File: src/rtl/regwb_queue.sv
// Register write-back queue: small circular FIFO of pending {rd, data} results drained
// into the register file. Define REGWB_QUEUE_BYPASS_EN to enable pending-value forwarding.
module regwb_queue #(
    parameter int unsigned WIDTH = 64,
    parameter int unsigned DEPTH = 4
) (
    input  logic                       clk,
    input  logic                       rst_n,
    input  logic                       in_valid,
    output logic                       in_ready,
    input  logic [4:0]                 in_rd,
    input  logic [WIDTH-1:0]           in_data,
    input  logic                       drain_en,
    input  logic                       flush,
    output logic                       regWrite,
    output logic [4:0]                 writeReg,
    output logic [WIDTH-1:0]           dataWrite,
    input  logic [4:0]                 lookup1,
    input  logic [4:0]                 lookup2,
    output logic                       hit1,
    output logic                       hit2,
    output logic [WIDTH-1:0]           fwd_data1,
    output logic [WIDTH-1:0]           fwd_data2,
    output logic [$clog2(DEPTH):0]     count
);

    localparam int unsigned PtrW = $clog2(DEPTH);
    localparam int unsigned CntW = PtrW + 1;

    logic [4:0]       rd_q   [DEPTH];
    logic [WIDTH-1:0] data_q [DEPTH];

    logic [PtrW-1:0] head_q, head_d;
    logic [PtrW-1:0] tail_q, tail_d;
    logic [CntW-1:0] count_q, count_d;
    logic            push, pop, not_empty;

    assign not_empty = (count_q != '0);
    assign in_ready  = (count_q != CntW'(DEPTH));
    // rd == 0 handshakes complete but never occupy a slot.
    assign push      = in_valid && in_ready && !flush && (in_rd != 5'd0);
    assign regWrite  = not_empty && drain_en;
    assign pop       = regWrite;
    assign writeReg  = not_empty ? rd_q[head_q] : '0;
    assign dataWrite = not_empty ? data_q[head_q] : '0;
    assign count     = count_q;

    always_comb begin
        head_d  = head_q;
        tail_d  = tail_q;
        count_d = count_q;
        if (flush) begin
            head_d  = '0;
            tail_d  = '0;
            count_d = '0;
        end else begin
            if (push) tail_d = tail_q + PtrW'(1);
            if (pop)  head_d = head_q + PtrW'(1);
            if (push && !pop)      count_d = count_q + CntW'(1);
            else if (!push && pop) count_d = count_q - CntW'(1);
        end
    end

    always_ff @(posedge clk or negedge rst_n) begin
        if (!rst_n) begin
            head_q  <= '0;
            tail_q  <= '0;
            count_q <= '0;
        end else begin
            head_q  <= head_d;
            tail_q  <= tail_d;
            count_q <= count_d;
        end
    end

    always_ff @(posedge clk) begin
        if (push) begin
            rd_q[tail_q]   <= in_rd;
            data_q[tail_q] <= in_data;
        end
    end

`ifdef REGWB_QUEUE_BYPASS_EN
    // Walk oldest to youngest so a later match overrides an earlier one.
    always_comb begin
        hit1      = 1'b0;
        hit2      = 1'b0;
        fwd_data1 = '0;
        fwd_data2 = '0;
        for (int unsigned i = 0; i < DEPTH; i++) begin
            if (CntW'(i) < count_q) begin
                if ((lookup1 != 5'd0) && (rd_q[head_q + PtrW'(i)] == lookup1)) begin
                    hit1      = 1'b1;
                    fwd_data1 = data_q[head_q + PtrW'(i)];
                end
                if ((lookup2 != 5'd0) && (rd_q[head_q + PtrW'(i)] == lookup2)) begin
                    hit2      = 1'b1;
                    fwd_data2 = data_q[head_q + PtrW'(i)];
                end
            end
        end
    end
`else
    logic unused_lookup;
    assign unused_lookup = ^{lookup1, lookup2};
    assign hit1      = 1'b0;
    assign hit2      = 1'b0;
    assign fwd_data1 = '0;
    assign fwd_data2 = '0;
`endif

endmodule

File: config.mk
export PLATFORM = ihp-sg13g2
export DESIGN_NAME = regwb_queue
export DESIGN_NICKNAME = d
export VERILOG_FILES = /design/src/rtl/regwb_queue.sv
export SDC_FILE = /design/constraint.sdc
export NUM_CORES = 1
export LEC_CHECK = 0
export BUFFER_PORTS_ARGS = -buffer_cell sg13g2_buf_4
export CORE_MARGIN = 25
export CORE_UTILIZATION = 40
export DETAILED_ROUTE_END_ITERATION = 10
export PLACE_DENSITY = 0.65
export SLEW_MARGIN = 0
export SYNTH_ARGS = -nofsm -noshare
export SYNTH_HDL_FRONTEND = slang
export SYNTH_SLANG_ARGS = --single-unit
File: constraint.sdc
create_clock -name clk -period 1.45 [get_ports clk]
set_input_delay 0.145 -clock clk [delete_from_list [all_inputs] [get_ports clk]]
set_output_delay 0.145 -clock clk [all_outputs]
set_load 0.01 [all_outputs]
==> results of run 1 <==
==> through the flow <==
| stage | hold slack (ns) | setup WS, ns | instance area (um2) | TNS [ns] |
|---|---|---|---|---|
| 2_1_floorplan | 0.242 | 0.199 | 27600 | 0 |
| 3_3_place_gp | 0.308 | -0.0331 | 29300 | -1.07 |
| 3_5_place_dp | 0.309 | -0.0285 | 29300 | -0.721 |
| 4_1_cts | 0.00741 | 0.00380 | 31500 | 0 |
| 5_1_grt | 0.00193 | -0.0284 | 31700 | -0.112 |
| 6_report | 0.0417 | 0.0817 | 31700 | 0 |
==> sequential cells by signal, indices dropped and copies added (netlist names) <==
| register | count |
|---|---|
| tail_q | 2 |
| head_q | 2 |
| data_q | 256 |
| rd_q | 20 |
| count | 3 |
==> what timing repair did <==
item                                   4_1_cts  5_1_grt
pin swaps                                    1        1
setup endpoints to repair                   64       92
setup buffers                                0        2
resized for setup                           26       18
hold buffers                                 0        2
endpoints found under the hold margin        0        4
==> worst max path at each step <==
stage,start,end,slack (ns)
after floorplan,count[1]$_DFFE_PN0P_,data_q[2][53]$_DFFE_PP_,0.20
after global placement,in_rd[1],data_q[3][19]$_DFFE_PP_,-0.03
after detailed placement,in_rd[1],data_q[3][11]$_DFFE_PP_,-0.03
after CTS,count[2]$_DFFE_PN0P_,dataWrite[50],0.004
after global routing,head_q[0]$_DFFE_PN0P_,dataWrite[27],-0.03
final,head_q[0]$_DFFE_PN0P_,dataWrite[10],0.08
==> kinds of logic after synthesis <==
logic type             Yosys count  synth area share, %
buffers and inverters          193                 8.64
XOR/XNOR                         4                0.235
other                            2               0.0588
multiplexers                   346                 31.1
flip-flops                     283                 56.2
AO/OA/AOI/OAI                    9                0.390
AND/OR/NAND/NOR                 91                 3.41
==> cells in the mapped netlist <==
cell type    n
buf_4        4
xnor2_1      2
tiehi        1
and4_1       1
mux2_1     268
nand2b_1     1
a21o_1       1
buf_1      146
buf_8       26
nor2b_1      3
xor2_1       2
a21oi_1      5
mux2_2       9
nand3b_1     2
buf_16       7
nand2_1      2
o21ai_1      1
nor2_2       1
mux4_1      69
buf_2        8
dfrbpq_1   283
nor2_1       4
and2_1      70
a221oi_1     2
or3_1        1
nor4_1       2
inv_1        2
nand2b_2     1
tielo        1
nand3_1      3
==> area by class of cell <==
type / count / area (um2)
fillers: 3153 / 29200
multi-input cells: 450 / 8670
tie cells: 406 / 2950
inverters: 2 / 10.9
flip-flops and latches: 283 / 13900
repair buffers: 264 / 4130
clock buffers: 50 / 2070
==> cell usage in the layout (no fill, tap or decap), drive strengths merged, types with 2 or more instances in the layout <==
cell type	instances
and2	70
nand3b	2
nand2	2
nor2	5
dfrbpq	283
nand3	3
xor2	2
a221oi	2
tielo	130
nand2b	2
xnor2	2
mux4	69
buf	312
nor2b	3
nor4	2
inv	2
a21oi	5
dlygate4sd3	2
mux2	277
tiehi	276
==> power by group <==
group	internal [mW]	total, mW	switching [mW]
clock network	4.55	6.86	2.31
logic	1.63	2.47	0.832
registers	12.8	13.3	0.533
total	18.9	22.6	3.68
==> layer usage <==
layer | wire [um] | share of wire (%) | up-vias
Metal5 | 0 | 0 | -
Metal3 | 19700 | 44 | 17
Metal1 | - | - | 4146
Metal2 | 25000 | 56 | 3292
Metal4 | 124 | 0.28 | 0
==> worst max-delay path, cell delays in order, from the launching register on <==
cell and delay [ns]:
dfrbpq_1 0.22, buf_8 0.12, buf_1 0.14, mux4_1 0.27, and2_1 0.09, buf_4 0.07
==> impl_metrics.tcl, run 1 <==
set metrics [dict create \
    crit_path_max_fanout 8 \
    holdPathEnd "data_q[1][34]$_DFFE_PP_" \
    viasPerCell 5.12 \
    drc 0 \
    max-slew-margin-rel_pct 89.2 \
    grt_pass1_wl_um 65800 \
    die_area_um2 89000 \
    fin_crit_ns 1.37 \
    worstPathArrival_ns 1.22 \
    dp.cells 1401 \
    grt-busiest-layer "Metal2" \
    die_h_um 298 \
    drt_iter0_drc 187 \
    layout-drive-gt1-share_pct 20.5 \
    ctsHtreeMaxLevel 3 \
    peakVddDrop_v 0.0394 \
    netlist_area_um2 24700 \
    grt_util_metal3_pct 10.6 \
    r2r-end "data_q[2][39]$_DFFE_PP_" \
    syn-mean-instance-area_um2 26.6 \
    layout.cells.non_filler 1455 \
    drtAntennaViolNets 0 \
    metal2_usage_pct 15.6 \
    yosysTopAreaCellShare_pct 56.2 \
    outcome "finished, final reports clean" \
    wire_per_inst_um 30.8 \
    reg2reg_from "count[0]$_DFFE_PN0P_" \
    numCtsBuffers 45 \
    start_util_pct 40.6 \
    synth_seq_cells 283 \
    finalSetupViolCount 0 \
    yosysWarnings 1 \
    grt_usage_pct 6.43 \
    clock_skew_ns 0.0120 \
    nWellTaps 0 \
    start_kind "flip-flop" \
    first_global_vias 8562 \
    report.final.slew_viol_count 0 \
    io_pins 288 \
    portBuffers 147 \
    antenna_cells 0 \
    maxCapViolCount 0 \
    rsz0062_at_grt "yes" \
    coreArea_um2 60900 \
    power_mw 22.6 \
    hold_violations 0 \
    areaGrowthSynthToFinish_pct 28.5 \
    rows 65 \
    die_x_um 298 \
    totalWireLength_um 44800 \
    antenna_found_initial 0 \
    r2r_slack_ns 0.11 \
    use_metal4_pct 0 \
    p_leak_nw 2090 \
    vias 7455 \
    reg2regPathDepth 7 \
    grt_overflow 0 \
    cp-end-kind "primary output" \
    seq_area_frac_synth_pct 56.2 \
    synth_top_area_cell "dfrbpq_1" \
    hold_depth 2 \
    layout.nets 1536 \
    drt-pass1-iter-count 4 \
    synth.distinct_cells 30 \
    power_density_nw_per_um2 713 \
    fin_crit_sh_pct 94.4 \
    insertion_delay_ns 0.31 \
    critPathKind "reg -> out" \
    worstPathRequired_ns 1.31 \
    netlist_instances 928 \
    drv_fanout 0 \
    utilization_pct 52.1 \
    place_hpwl_um 35200 \
    min-delay-start "in_data[34]" \
    clk_pin_slew_ns 0.03 \
    clock-sinks 283 \
    fmax_mhz 731 \
    synthTopCellsByArea "dfrbpq_1, mux2_1, mux4_1, buf_1, and2_1" \
    cts_buffer_depth 3 \
    gp_congestion 0.522 \
    cts_root_buf "buf_8" \
    hold_class "in -> reg" \
    worst_pin_slew_ns 0.271 \
    cts_tree "done" \
    grt_max_degree 9 \
]
(Power assumes the default switching activity.)
==> inputs of run 2 (changes only) <==
--- a/config.mk
+++ b/config.mk
@@ -8,3 +8,2 @@
 export BUFFER_PORTS_ARGS = -buffer_cell sg13g2_buf_4
-export CORE_MARGIN = 25
 export CORE_UTILIZATION = 40
==> constraint.sdc (replaced) <==
create_clock -name clk -period 1.45 [get_ports clk]
set_input_delay 0.0725 -clock clk [delete_from_list [all_inputs] [get_ports clk]]
set_output_delay 0.0725 -clock clk [all_outputs]
set_load 0.01 [all_outputs]
==> run 2 against run 1 <==
Utilization increased by 1.0 points. Non-clock buffer count increased by 60. Clock skew decreased by 0.0063 ns. Die area decreased by 9.8%. Critical endpoint is now data_q[1][22]$_DFFE_PP_. Largest power group unchanged. Highest routed layer unchanged.
==> impl_metrics.tcl, run 2 (same netlist as run 1, synthesis figures left out) <==
set metrics [dict create \
    outcome "finished, final reports clean" \
    final_cell_area_um2 32300 \
    clk_pin_slew_ns 0.03 \
    cp_slowest_stage_delay_ns 0.37 \
    final.fill_count 3141 \
    totalWireLength_um 42900 \
    gp_congestion 0.501 \
    start_util_pct 40.6 \
    drt-pass1-iter-count 4 \
    cp-end-kind "flip-flop" \
    cts_root_buf "buf_8" \
    layout.nets 1596 \
    grt_usage_pct 6.94 \
    max-slew-margin-rel_pct 92.1 \
    worstPathRequired_ns 1.63 \
    drc 0 \
    cpMostUsedCell "buf_2" \
    largest_reg_flops 256 \
    worst_pin_slew_ns 0.198 \
    die_h_um 283 \
    dp.cells 1388 \
    ctsHtreeMaxLevel 3 \
    peakVddDrop_v 0.00859 \
    die_x_um 283 \
    p_leak_nw 2060 \
    min-delay-start "in_valid" \
    utilization_pct 53.1 \
    rows 65 \
    grt_pass1_wl_um 65500 \
    dpl_worst_slack_ns 0.0396 \
    grt_max_degree 9 \
    holdPathEnd "count[2]$_DFFE_PN0P_" \
    fmax_mhz 742 \
    fin_crit_sh_pct 93.0 \
    fin_setup_tns_ns 0 \
    start_kind "input port" \
    viasPerCell 5.05 \
    antenna_found_initial 0 \
    vias 7645 \
    maxCapViolCount 0 \
    clock-sinks 283 \
    first_global_vias 8824 \
    antenna_cells 0 \
    r2r_slack_ns 0.16 \
    drv_fanout 0 \
    rsz0062_at_grt "yes" \
    cp_slowest_cell "dlygate4sd3_1" \
    power_density_nw_per_um2 701 \
    finalSetupViolCount 0 \
    io_pins 288 \
    portBuffers 147 \
    die_area_um2 80300 \
    hold-worst-slack_ns 0.0884 \
    cts_tree "done" \
    nWellTaps 0 \
    drt_iter0_drc 199 \
    crit_path_max_fanout 7 \
    grt_overflow 0 \
    hold_depth 5 \
    clock_skew_ns 0.00567 \
    insertion_delay_ns 0.30 \
    areaGrowthSynthToFinish_pct 30.9 \
    numCtsBuffers 45 \
    dpl_cell_area_um2 28900 \
    report.final.slew_viol_count 0 \
    layout_common_cells "dfrbpq_1, tiehi, mux2_1" \
    layout-drive-gt1-share_pct 19.2 \
    critPathKind "in -> reg" \
    fin_crit_ns 1.35 \
    top_register "data_q" \
    fin_ws_ns 0.102 \
    hold_violations 0 \
    worstPathArrival_ns 1.53 \
    path_cells "dlygate4sd3_1, buf_4, nor4_2, a221oi_1, buf_2, nand3_1, buf_4, buf_2, buf_2, mux2_1" \
    power_mw 22.7 \
    layout.cells.non_filler 1515 \
    reg2reg_from "count[0]$_DFFE_PN0P_" \
    r2r-end "data_q[1][22]$_DFFE_PP_" \
    drtAntennaViolNets 0 \
    place_hpwl_um 32900 \
    reg2regPathDepth 8 \
    wire_per_inst_um 28.3 \
    coreArea_um2 60900 \
    mostFrequentLayoutCell "dfrbpq_1" \
    cts_buffer_depth 3 \
    hold_class "in -> reg" \
]
## run 2: cell count changes in the layout (fill, tap and decap cells not counted), sizes merged
| cell | before | now |
|---|---|---|
| buf | 312 | 302 |
| dlygate4sd3 | 2 | 72 |
## run 2: worst max-delay path by stage
| stage | start | endpoint | slack (ns) | cells past startpoint |
|---|---|---|---|---|
| 2_1_floorplan | count[1]$_DFFE_PN0P_ | data_q[2][53]$_DFFE_PP_ | 0.20 | 9 |
| 3_3_place_gp | in_rd[1] | data_q[1][22]$_DFFE_PP_ | 0.01 | 8 |
| 5_1_grt | count[0]$_DFFE_PN0P_ | dataWrite[11] | -0.006 | 6 |
| 4_1_cts | count[0]$_DFFE_PN0P_ | data_q[1][24]$_DFFE_PP_ | 0.00004 | 7 |
| 6_report | in_rd[2] | data_q[1][22]$_DFFE_PP_ | 0.10 | 10 |
| 3_5_place_dp | in_rd[1] | data_q[1][7]$_DFFE_PP_ | 0.04 | 8 |
## run 2: worst max-delay path, delay by kind of cell
| family | cells | cell delay [ns] |
|---|---|---|
| mux | 1 | 0.18 |
| buf+inv | 6 | 0.97 |
| simple gates | 2 | 0.18 |
| compound gates | 1 | 0.11 |
## run 2: where the power goes
part | switching, mW | internal, mW
combinational | 0.842 | 1.70
sequential | 0.531 | 12.8
clock | 2.29 | 4.55
total | 3.66 | 19.0
## run 2: area by class of cell
class | instances | area (um2) | share of cell area (%)
repair buffers | 324 | 4740 | 14.7
multi-input cells | 450 | 8680 | 26.9
clock buffers | 50 | 2070 | 6.41
tie cells | 406 | 2950 | 9.12
flip-flops and latches | 283 | 13900 | 42.9
inverters | 2 | 10.9 | 0.0337
## run 2: repair_timing
item | CTS | global route
hold buffers | 72 | 0
resized for setup | 13 | 16
endpoints found under the hold margin | 290 | 0
setup buffers | 2 | 5
endpoints found under the setup margin | 66 | 191
gates cloned | 0 | 0
pin swaps | 2 | 5
## run 2: routing by layer
metal	part of all wire (%)	wire [um]	GRT usage, %	vias to the layer above
Metal5	0	0	0	-
Metal4	0.21	91	0	0
Metal3	43	18600	11.1	24
Metal2	57	24300	17.2	3369
Metal1	-	-	-	4252
